## src/rtl/counter_priority_pkg.sv

```systemverilog
// Shared definitions for the counter-cell priority arbiter: operation codes,
// FSM state encoding and default geometry.
package counter_priority_pkg;

    localparam logic [1:0] CTR_OP_NONE = 2'b00;
    localparam logic [1:0] CTR_OP_PINC = 2'b01;
    localparam logic [1:0] CTR_OP_MINC = 2'b10;

    localparam int         CTR_NCELLS_DEF    = 20;
    localparam logic [11:0] CTR_BASE_DEF     = 12'o0024;
    localparam int         CTR_MAX_BURST_DEF = 4;

    typedef enum logic [1:0] {
        ST_IDLE  = 2'd0,
        ST_CNT   = 2'd1,
        ST_YIELD = 2'd2
    } ctr_state_t;

endpackage

```

## src/rtl/counter_priority_ctr_prio_enc.sv

```systemverilog
// Lowest-index-wins priority encoder over the pending-cell vector.
// Purely combinational; index is 0 when nothing is pending.
module ctr_prio_enc #(
    parameter int N = 20,
    parameter int W = 5
) (
    input  logic [N-1:0] i_req,
    output logic         o_vld,
    output logic [W-1:0] o_idx
);

    always_comb begin
        o_vld = |i_req;
        o_idx = '0;
        for (int i = N - 1; i >= 0; i--) begin
            if (i_req[i]) begin
                o_idx = W'(i);
            end
        end
    end

endmodule

```

## src/rtl/counter_priority.sv

```systemverilog
// Cycle-stealing arbiter: latches PINC/MINC requests and grants whole MCTs at t12.
// Optional CTR_DIAG_EN adds coalesced-request pulse and saturating counter outputs.
module counter_priority
    import counter_priority_pkg::*;
#(
    parameter int              NCELLS     = CTR_NCELLS_DEF,
    parameter logic [11:0]     CTR_BASE   = CTR_BASE_DEF,
    parameter logic [NCELLS-1:0] CHAIN_MASK = 1,
    parameter int              MAX_BURST  = CTR_MAX_BURST_DEF
) (
    input  logic              i_clock,
    input  logic              i_rst,
    input  logic              i_t12,
    input  logic              i_gojam,
    input  logic              i_inhibit,
    input  logic [NCELLS-1:0] i_pinc_req,
    input  logic [NCELLS-1:0] i_minc_req,
    input  logic              i_ctr_ovf,
    input  logic              i_ctr_unf,
    output logic              o_inkl,
    output logic [11:0]       o_ctr_addr,
    output logic [1:0]        o_ctr_op,
    output logic [NCELLS-1:0] o_ctr_ack,
    output logic              o_chain_drop
`ifdef CTR_DIAG_EN
    ,
    output logic              o_req_coalesced,
    output logic [7:0]        o_coalesce_cnt
`endif
);

    localparam int IW = (NCELLS > 1) ? $clog2(NCELLS) : 1;
    localparam int BW = $clog2(MAX_BURST + 1);

    ctr_state_t        r_state;
    ctr_state_t        w_state_nxt;
    logic [NCELLS-1:0] r_p;
    logic [NCELLS-1:0] r_m;
    logic [IW-1:0]     r_w;
    logic [1:0]        r_op;
    logic [BW-1:0]     r_burst;
    logic [NCELLS-1:0] r_ack;
    logic              r_drop;

    logic              w_close;
    logic              w_carry;
    logic              w_chain;
    logic [NCELLS-1:0] w_wsel;
    logic [NCELLS-1:0] w_chain_vec;
    logic [NCELLS-1:0] w_cp;
    logic [NCELLS-1:0] w_cm;
    logic [NCELLS-1:0] w_p1;
    logic [NCELLS-1:0] w_m1;
    logic [NCELLS-1:0] w_pe;
    logic [NCELLS-1:0] w_me;
    logic [NCELLS-1:0] w_p2;
    logic [NCELLS-1:0] w_m2;
    logic              w_enc_vld;
    logic [IW-1:0]     w_enc_idx;
    logic              w_burst_full;
    logic              w_grant;
    logic [NCELLS-1:0] w_gsel;
    logic              w_gp;

    // Closing a counter MCT may carry into the next cell; a carry out of the
    // last cell shifts off the top of w_wsel and is reported as a drop instead.
    always_comb begin
        w_close     = (r_state == ST_CNT) && i_t12 && !i_gojam;
        w_carry     = ((r_op == CTR_OP_PINC) && i_ctr_ovf) ||
                      ((r_op == CTR_OP_MINC) && i_ctr_unf);
        w_chain     = w_close && w_carry && CHAIN_MASK[r_w];
        w_wsel      = NCELLS'(1) << r_w;
        w_chain_vec = w_chain ? (w_wsel << 1) : '0;
        w_cp        = (r_op == CTR_OP_PINC) ? w_chain_vec : '0;
        w_cm        = (r_op == CTR_OP_MINC) ? w_chain_vec : '0;
    end

    // Chain injection is latched first, then this clock's external pulses.
    always_comb begin
        w_p1 = (r_p & ~w_cm) | (w_cp & ~r_m);
        w_m1 = (r_m & ~w_cp) | (w_cm & ~r_p);
        w_pe = i_pinc_req & ~i_minc_req;
        w_me = i_minc_req & ~i_pinc_req;
        w_p2 = (w_p1 & ~w_me) | (w_pe & ~w_m1);
        w_m2 = (w_m1 & ~w_pe) | (w_me & ~w_p1);
    end

    ctr_prio_enc #(
        .N (NCELLS),
        .W (IW)
    ) u_enc (
        .i_req (w_p2 | w_m2),
        .o_vld (w_enc_vld),
        .o_idx (w_enc_idx)
    );

    always_comb begin
        w_burst_full = (r_state == ST_CNT) && (r_burst >= BW'(MAX_BURST));
        w_grant      = i_t12 && !i_gojam && !i_inhibit && w_enc_vld && !w_burst_full;
        w_gsel       = NCELLS'(1) << w_enc_idx;
        w_gp         = |(w_p2 & w_gsel);
    end

    always_ff @(posedge i_clock or posedge i_rst) begin
        if (i_rst) begin
            r_state <= ST_IDLE;
        end else begin
            r_state <= w_state_nxt;
        end
    end

    always_comb begin
        w_state_nxt = r_state;
        if (i_gojam) begin
            w_state_nxt = ST_IDLE;
        end else if (i_t12) begin
            if (w_burst_full) begin
                w_state_nxt = ST_YIELD;
            end else if (w_grant) begin
                w_state_nxt = ST_CNT;
            end else begin
                w_state_nxt = ST_IDLE;
            end
        end
    end

    always_comb begin
        o_inkl       = (r_state == ST_CNT);
        o_ctr_addr   = o_inkl ? (CTR_BASE + 12'(r_w)) : 12'd0;
        o_ctr_op     = o_inkl ? r_op : CTR_OP_NONE;
        o_ctr_ack    = r_ack;
        o_chain_drop = r_drop;
    end

    always_ff @(posedge i_clock or posedge i_rst) begin
        if (i_rst) begin
            r_p     <= '0;
            r_m     <= '0;
            r_w     <= '0;
            r_op    <= CTR_OP_NONE;
            r_burst <= '0;
            r_ack   <= '0;
            r_drop  <= 1'b0;
        end else begin
            r_p    <= (w_grant && w_gp)  ? (w_p2 & ~w_gsel) : w_p2;
            r_m    <= (w_grant && !w_gp) ? (w_m2 & ~w_gsel) : w_m2;
            r_ack  <= w_grant ? w_gsel : '0;
            r_drop <= w_chain && (r_w == IW'(NCELLS - 1));
            if (i_gojam) begin
                r_op <= CTR_OP_NONE;
            end else if (w_grant) begin
                r_w  <= w_enc_idx;
                r_op <= w_gp ? CTR_OP_PINC : CTR_OP_MINC;
            end
            if (i_gojam) begin
                r_burst <= '0;
            end else if (w_grant) begin
                r_burst <= (r_state == ST_CNT) ? (r_burst + BW'(1)) : BW'(1);
            end else if (i_t12) begin
                r_burst <= '0;
            end
        end
    end

`ifdef CTR_DIAG_EN
    logic       w_coal;
    logic       r_coal;
    logic [7:0] r_coal_cnt;

    assign w_coal = |((w_pe & w_p1) | (w_me & w_m1));

    always_ff @(posedge i_clock or posedge i_rst) begin
        if (i_rst) begin
            r_coal     <= 1'b0;
            r_coal_cnt <= 8'd0;
        end else begin
            r_coal <= w_coal;
            if (w_coal && (r_coal_cnt != 8'hFF)) begin
                r_coal_cnt <= r_coal_cnt + 8'd1;
            end
        end
    end

    assign o_req_coalesced = r_coal;
    assign o_coalesce_cnt  = r_coal_cnt;
`endif

endmodule

```

## config.mk

```make
export PLATFORM = ihp-sg13g2
export DESIGN_NAME = counter_priority
export DESIGN_NICKNAME = d
export VERILOG_FILES = /design/src/rtl/counter_priority_pkg.sv /design/src/rtl/counter_priority_ctr_prio_enc.sv /design/src/rtl/counter_priority.sv
export SDC_FILE = /design/constraint.sdc
export NUM_CORES = 1
export LEC_CHECK = 0
export BUFFER_PORTS_ARGS = -buffer_cell sg13g2_buf_2
export CORE_MARGIN = 22
export CORE_UTILIZATION = 60
export CTS_CLUSTER_SIZE = 5
export DETAILED_ROUTE_END_ITERATION = 12
export PLACE_DENSITY = 0.84
export SYNTH_ARGS = -nofsm -noshare
export SYNTH_HDL_FRONTEND = slang
export SYNTH_SLANG_ARGS = --single-unit
```

## constraint.sdc

```tcl
create_clock -name i_clock -period 4.2 [get_ports i_clock]
set_input_delay 0.63 -clock i_clock [delete_from_list [all_inputs] [get_ports i_clock]]
set_output_delay 0.63 -clock i_clock [all_outputs]
set_load 0.03 [all_outputs]
```

==> flow_summary.ini, run 1 <==
[outcome]
status = finished with violations
violations = max-fanout violations

[timing]
setup_viol_count_final = 0
finalCriticalPeriod_ps = 2890
hold_viol_final = 0
drv_slew = 0
worstMarginPinSlew_ps = 495
min_period_over_period_pct = 68.8
fin_skew_ps = 3.22
holdWs_ps = 306
maxSlewHeadroom_pct = 80.3
fmax_mhz = 346
rsz0062_at_grt = no
fin_setup_tns_ps = 0
drv_fanout = 1

[drt]
dr_wl_metal4_um = 1200
avgViaCountPerCell = 6.74
ant_nets = 0
dr.first_iter.drc_count = 384
wirelength_um = 19600
drt-metal2-wl_um = 10200
drc_errors = 0
wl_metal3_um = 8130
first_pass_iters = 4
wl_per_cell_um = 26.8
vias = 4937

[cts]
clk_latency_ps = 330
cts_root_buf = buf_4
cts-htree-levels = 4
holdBufCountCts = 0
cts_made_buffers = 17
ctsResizeCount = 0
cts.sinks = 72
cts_tree = done
cts.clk_slew.worst_paths_ps = 30
clock_path_buffers = 2
postCtsSetupBuffers = 0

[logic_synthesis]
synth_area_mm2 = 0.00942
netlist_top_cells_count = 81 x nor2b_1, 76 x nor2_1, 72 x dfrbpq_1
avgSynthCellArea_um2 = 14.1
synthCells = 668
synth_top_area_share_pct = 37.4
post-synth-top-area-cell = dfrbpq_1
ys_warn_count = 1
seq_area_frac_synth_pct = 37.4
synthFlopType = dfrbpq_1
ys_ff_latch = 72
synthTopCellsByArea = dfrbpq_1 37%, nor2b_1 7.8%, nor2_1 5.9%, a21oi_1 5.3%, o21ai_1 4.6%
synth.most_common_cell = nor2b_1
ys_types = 39

[die]
die_y_um = 169
rows = 32
die_width_um = 169
nWellTaps = 0
dieArea_mm2 = 0.0287
initial_core_util_pct = 62.4
design.core.area_mm2 = 0.0151
io_pins = 83

[place]
dp.final_hpwl_um = 15900
port_buffers = 75
gp_congestion = 0.535

[min_path]
hp-class = flip-flop to flip-flop

[power_and_ir_drop]
leakage_uw = 0.373
power_density_mw_per_mm2 = 191
vdd_ir_drop_max_v = 0.00292
finalPower_uw = 1920

[global_routing]
grt_pass1_wl_um = 30200
track_usage_pct = 9.18
antenna_found_initial = 0
grt_overflow_total = 0
grt_max_degree = 17
grt_pass1_vias = 4603

[cells_and_area]
drive_gt1_share_pct = 16.9
n_fill_cell = 748
diodes = 0
nets = 774
area_growth_pct = 6.59
post-route-util_pct = 66.5

[run]
cap_violations = 0

[worst_setup_path]
slowest_stage = a221oi_1
critPathArrivalTime_ps = 3100
max_stage_delay_ps = 420
worstPathMaxFanout = 7
cp-end-kind = flip-flop
worstPathRequired_ps = 4410
crit_type = input port to flip-flop
start_kind = input port
cp_cell_sequence = buf_2, xor2_1, a221oi_1, nor4_2, or3_1, a221oi_1, nand2_2, nand4_1, nand4_1, nor4_2, buf_1, a21oi_2
[per-stage QoR]
step | worst slack (ps) | std cells | instance area [um^2]
global placement | 1040 | 708 | 9610
detailed placement | 1020 | 708 | 9610
CTS | 1370 | 733 | 10000
finish | 1310 | 733 | 10000
floorplan | 1790 | 674 | 9470
global route | 1170 | 733 | 10000
[cell usage in the layout (no fill, tap or decap), drive strengths merged, types with 4 or more instances in the layout]
cell and instances:
buf 112, nor2b 82, nor2 77, a21oi 77
dfrbpq 72, o21ai 48, inv 46, nor4 27
nand2 26, a221oi 25, xor2 19, a22oi 14
a21o 14, nand2b 14, and2 12, nor3 12
nand3 10, nand4 8, or2 7, tielo 7
or4 6, nand3b 4
[logic make-up after synthesis]
group / count (synthesis) / share of synthesized area [%]
compound gates: 178 / 20.7
simple gates: 294 / 28.6
flops: 72 / 37.4
mux: 3 / 0.578
buf+inv: 99 / 9.46
other cells: 1 / 0.0770
xor+xnor: 21 / 3.24
[area by class of cell]
| class | count | area, um^2 | area share (%) |
|---|---|---|---|
| clock buffers | 17 | 392 | 3.90 |
| tie cells | 7 | 50.8 | 0.506 |
| repair buffers | 95 | 826 | 8.22 |
| inverters | 38 | 207 | 2.06 |
| clock inverters | 8 | 43.5 | 0.434 |
| multi-input cells | 496 | 5000 | 49.8 |
| flip-flops and latches | 72 | 3530 | 35.1 |
[state kept, by name, indices dropped and copies added (netlist names)]
signal	flops
o_ctr_ack	20
r_m	20
r_p	20
r_w	5
r_burst	3
r_op	2
r_state	2
[power by group]
group / total [uW] / internal [uW] / switching [uW]
logic: 363 / 139 / 224
clock network: 486 / 293 / 193
registers: 1070 / 1010 / 59.4
[critical path: cells and delay by family]
family	cells	cell delay (ps)
and+or+nand+nor	6	1150
AOI/OAI and AO/OA	3	780
buffers and inverters	2	410
xor gates and xnor gates	1	110
[layer usage]
metal	share of wire [%]	global-route usage [%]
Metal3	41	13.4
Metal4	6.1	0.427
Metal5	0.41	0
Metal2	52	24.3
[worst paths after layout]
path / start / depth (start not counted) / end / slack (ps)
worst max-delay path: i_minc_req[4] / 12 / r_m[6] / 1310
worst min-delay path: r_burst[1] / 1 / r_burst[1] / 310
worst max register to register: r_m[4] / 11 / r_m[6] / 1470
worst min register to register: r_burst[1] / 1 / r_burst[1] / 310
max in group asynchronous: i_rst / 6 / o_ctr_ack[7] / 2530
min in group asynchronous: i_rst / 2 / r_state[1] / 680
No activity file was read; power rests on OpenSTA's default activity.
==> run 2: changes to the inputs <==
--- a/config.mk
+++ b/config.mk
@@ -7,10 +7,10 @@
 export LEC_CHECK = 0
 export BUFFER_PORTS_ARGS = -buffer_cell sg13g2_buf_2
 export CORE_MARGIN = 22
-export CORE_UTILIZATION = 60
+export CORE_UTILIZATION = 53
 export CTS_CLUSTER_SIZE = 5
 export DETAILED_ROUTE_END_ITERATION = 12
-export PLACE_DENSITY = 0.84
+export PLACE_DENSITY = 0.78
 export SYNTH_ARGS = -nofsm -noshare
 export SYNTH_HDL_FRONTEND = slang
 export SYNTH_SLANG_ARGS = --single-unit
==> constraint.sdc (replaced) <==
create_clock -name i_clock -period 2.65 [get_ports i_clock]
set_input_delay 0.3975 -clock i_clock [delete_from_list [all_inputs] [get_ports i_clock]]
set_output_delay 0.3975 -clock i_clock [all_outputs]
set_load 0.03 [all_outputs]
==> flow_summary.ini, run 2 (same netlist as run 1, synthesis figures left out) <==
[cts]
clock_path_buffers = 2
clk_latency_ps = 340
postCtsSetupBuffers = 0
cts_root_buf = buf_4
cts.sinks = 72
holdBufCountCts = 0
cts_tree = done
cts_made_buffers = 17
cts.clk_slew.worst_paths_ps = 30
cts-htree-levels = 4
ctsResizeCount = 0

[power_and_ir_drop]
pwr-share-clk_pct = 25.1
leakage_uw = 0.513
combPwrFrac_pct = 19.3
p_int_uw = 2290
pwr-share-seq_pct = 55.6
vdd_ir_drop_max_v = 0.00459
switching_power_uw = 750
power_density_mw_per_mm2 = 300
switching_share_pct = 24.7

[drt]
wl_per_cell_um = 26.9
drc_errors = 0
vias = 5062
dr.first_iter.drc_count = 355
first_pass_iters = 5
wirelength_um = 20100
ant_nets = 0
avgViaCountPerCell = 6.77

[cells_and_area]
final_common_cell = nor2b_1
nets = 789
final_cell_mix = 81 x nor2b_1, 76 x nor2_1, 76 x buf_2
diodes = 0
drive_gt1_share_pct = 16.8
final_cells = 748
post-route-util_pct = 57.8
area_growth_pct = 7.84

[worst_setup_path]
critPathArrivalTime_ps = 2610
cp_cell_sequence = xor2_1, a221oi_1, nor4_2, or3_1, a221oi_1, nand2_2, nand4_1, nand4_1, nor4_2, buf_1, a21oi_2
path_depth = 11
start_kind = flip-flop
worstPathMaxFanout = 6
cp-startpoint = r_m[4]
cp-end-kind = flip-flop
path_delay_family = simple AND/OR/NAND/NOR gates
rr_worst_depth = 11
crit_type = flip-flop to flip-flop
max_stage_delay_ps = 340
r2r_start = r_m[4]
critPathBufInv = 1
worstPathRequired_ps = 2860
slowest_stage = a221oi_1

[place]
port_buffers = 75
dp_cells = 722
gp_congestion = 0.537
dp.final_hpwl_um = 16500

[min_path]
hp-class = input port to flip-flop
whs_path_depth = 2
holdCritStartpoint = i_gojam

[die]
dieArea_mm2 = 0.0314
nWellTaps = 0
die_width_um = 177
rows = 35
design.core.area_mm2 = 0.0176
io_pins = 83
initial_core_util_pct = 53.6
die_y_um = 177

[global_routing]
grt_pass1_wl_um = 31100
grt_overflow_total = 0
antenna_found_initial = 0
track_usage_pct = 8.65
grt_pass1_vias = 4800
grt_max_degree = 17

[timing]
min_period_over_period_pct = 90.7
fin_skew_ps = 3.57
setup_viol_count_final = 0
finalCriticalPeriod_ps = 2400
rsz0062_at_grt = no
worstMarginPinSlew_ps = 488
fmax_mhz = 416
holdWs_ps = 222
drv_fanout = 1
hold_viol_final = 0
maxSlewHeadroom_pct = 80.5
drv_slew = 0

[run]
cap_violations = 0

[outcome]
violations = max-fanout violations
status = finished with violations
## run 2: changes by cell type in the layout (fill, tap and decap cells not counted)
| cell | before | now |
|---|---|---|
| buf_1 | 20 | 33 |
| buf_4 | 1 | 2 |
| buf_2 | 75 | 76 |
## run 2: worst paths after layout
check,end,slack [ps]
setup / recovery,r_m[5],250
min in group asynchronous,r_p[10],380
setup reg to reg,r_m[5],250
hold / removal,r_state[1],220
max in group asynchronous,o_ctr_ack[0],1630
hold reg to reg,r_state[1],300
## run 2: through the flow
stage | instance area [um^2] | TNS [ps] | setup slack (ps) | total power [uW]
2_1_floorplan | 9470 | 0 | 477 | 2170
3_3_place_gp | 9720 | 0 | 93.3 | 2240
3_5_place_dp | 9720 | -831 | -78.0 | 2280
4_1_cts | 10200 | 0 | 199 | 3050
5_1_grt | 10200 | 0 | 23.8 | 3170
6_report | 10200 | 0 | 245 | 3040
## run 2: per-layer routing
layer	up-vias	routed length (um)	global-route usage, %
Metal1	2512	-	-
Metal2	2283	10600	22.6
Metal3	259	8280	12.6
Metal4	8	1250	0.699
Metal5	-	38	0
## run 2: cell type report
type                       count  area, um^2
clock buffer                  17         392
inverter                      38         207
multi-input combinational    496        5000
fill                         987        7430
tie                            7        50.8
sequential                    72        3530
timing repair buffer         110         943
clock inverter                 8        43.5
## run 2: worst register-to-register path, stage by stage, from the launching register on
cell,delay [ps]
dfrbpq_1,220
xor2_1,120
a221oi_1,340
nor4_2,120
or3_1,220
a221oi_1,290
nand2_2,180
nand4_1,70
nand4_1,140
nor4_2,210
buf_1,260
a21oi_2,110
## run 2: power by group through the flow
stage / Clock, uW / Sequential (uW) / Combinational [uW]
5_1_grt: 819 / 1700 / 643
2_1_floorplan: 0 / 1660 / 514
6_report: 763 / 1690 / 588
4_1_cts: 777 / 1690 / 579
3_3_place_gp: 0 / 1690 / 546
3_5_place_dp: 0 / 1700 / 575
==> run 3: changes to the inputs <==
--- a/config.mk
+++ b/config.mk
@@ -7,10 +7,10 @@
 export LEC_CHECK = 0
 export BUFFER_PORTS_ARGS = -buffer_cell sg13g2_buf_2
 export CORE_MARGIN = 22
-export CORE_UTILIZATION = 53
+export CORE_UTILIZATION = 40
 export CTS_CLUSTER_SIZE = 5
 export DETAILED_ROUTE_END_ITERATION = 12
-export PLACE_DENSITY = 0.78
+export PLACE_DENSITY = 0.62
 export SYNTH_ARGS = -nofsm -noshare
 export SYNTH_HDL_FRONTEND = slang
 export SYNTH_SLANG_ARGS = --single-unit
==> flow_summary.ini, run 3 (same netlist as run 1, synthesis figures left out) <==
[cts]
ctsResizeCount = 0
cts.clk_slew.worst_paths_ps = 30
cts_tree = done
cts.sinks = 72
cts_made_buffers = 17
holdBufCountCts = 0
postCtsSetupBuffers = 0
clock_path_buffers = 2
cts-htree-levels = 4
clk_latency_ps = 300
cts_root_buf = buf_8

[worst_setup_path]
worstPathMaxFanout = 6
critPathArrivalTime_ps = 2570
cp-end-kind = flip-flop
critPathBufInv = 1
worstPathRequired_ps = 2810
crit_type = flip-flop to flip-flop
r2r_slack_ps = 240
max_stage_delay_ps = 380
path_delay_family = compound AO/OA/AOI/OAI gates
slowest_stage = a221oi_1
start_kind = flip-flop
cp_cell_sequence = xor2_1, a221oi_1, nor4_2, or3_1, a221oi_1, nand3_1, and4_1, a21o_1, nor4_2, buf_1, a21oi_2

[power_and_ir_drop]
switching_share_pct = 22.9
p_int_uw = 2740
switching_power_uw = 813
vdd_ir_drop_max_v = 0.00343
combPwrFrac_pct = 16.3
leakage_uw = 0.844
pwr-share-clk_pct = 36.1
power_density_mw_per_mm2 = 337
pwr-share-seq_pct = 47.7

[timing]
setup_viol_count_final = 0
finalCriticalPeriod_ps = 2410
maxSlewHeadroom_pct = 82.0
drv_slew = 0
drv_fanout = 1
rsz0062_at_grt = no
worstMarginPinSlew_ps = 451
fin_setup_tns_ps = 0
min_period_over_period_pct = 90.8
hold_viol_final = 0
fmax_mhz = 415
fin_skew_ps = 10.0
holdWs_ps = 265

[cells_and_area]
diodes = 0
final_cell_mix = 81 x nor2b_1, 79 x buf_2, 76 x nor2_1
final_cells = 751
fin_area_mm2 = 0.0105
area_growth_pct = 11.8
nets = 792
drive_gt1_share_pct = 17.0
final_common_cell = nor2b_1

[drt]
ant_nets = 0
avgViaCountPerCell = 6.41
drc_errors = 0
dr_wl_metal4_um = 693
wl_per_cell_um = 26.7
wl_metal3_um = 8680
wirelength_um = 20100
drt-metal2-wl_um = 10700
first_pass_iters = 4
vias = 4816
dr.first_iter.drc_count = 250

[global_routing]
grt_pass1_vias = 4697
track_usage_pct = 6.89
antenna_found_initial = 0
grt_pass1_wl_um = 30800
grt_overflow_total = 0
grt_max_degree = 17

[die]
initial_core_util_pct = 40.7
design.core.area_mm2 = 0.0232
die_width_um = 197
nWellTaps = 0
die_y_um = 197
dieArea_mm2 = 0.0390
io_pins = 83
rows = 40

[place]
dp.final_hpwl_um = 16600
gp_congestion = 0.531
port_buffers = 75
dp_cells = 726
placed_area_mm2 = 0.00975

[outcome]
status = finished with violations
violations = max-fanout violations

[run]
cap_violations = 0

[min_path]
hp-class = input port to flip-flop
-- run 3: cell types whose count changed in the layout (fill, tap and decap cells not counted) --
cell / previous run / this run
buf_1: 33 / 34
buf_16: 0 / 16
buf_2: 76 / 79
buf_4: 2 / 0
buf_8: 16 / 1
-- run 3: metal layers --
| metal | share of wire, % | vias to the layer above | global-route usage [%] |
|---|---|---|---|
| Metal4 | 3.5 | 0 | 0.0115 |
| Metal5 | 0 | - | 0 |
| Metal1 | - | 2506 | - |
| Metal3 | 43 | 157 | 10.7 |
| Metal2 | 53 | 2153 | 17.6 |
-- run 3: layout make-up --
type,instances,area (um^2)
sequential,72,3530
clock buffer,17,749
timing repair buffer,113,963
fill,1412,12600
multi-input combinational,496,5000
tie,7,50.8
clock inverter,8,43.5
inverter,38,207
-- run 3: path summary, 6_finish.rpt --
check	from	end	depth (start not counted)
max	r_m[4]	r_m[17]	11
min reg2reg	r_state[1]	r_state[1]	2
max reg2reg	r_m[4]	r_m[17]	11
min	i_gojam	r_state[1]	2
max in group asynchronous	i_rst	r_m[13]	5
min in group asynchronous	i_rst	r_op[1]	2
-- run 3: power by group through the flow --
stage / sequential [uW] / clock, uW / combinational [uW]
floorplan: 1660 / 0 / 514
global placement: 1690 / 0 / 555
detailed placement: 1700 / 0 / 576
CTS: 1690 / 1300 / 579
global route: 1710 / 1340 / 643
finish: 1690 / 1280 / 578
-- run 3: stage by stage --
step / util, % / worst slack [ps] / total power (uW)
2_1_floorplan: - / 477 / 2170
3_3_place_gp: 42.1 / 126 / 2250
3_5_place_dp: 42.1 / -7.79 / 2280
4_1_cts: 45.5 / 229 / 3570
5_1_grt: 45.5 / 42.6 / 3690
6_report: 45.5 / 243 / 3560
-- run 3: worst reg2reg max path, delay by kind of cell (launching register included) --
kind / cells / stage delay, ps
AND/OR/NAND/NOR: 5 / 820
XOR/XNOR: 1 / 120
buffers and inverters: 1 / 250
flip-flops: 1 / 220
AO/OA/AOI/OAI: 4 / 860
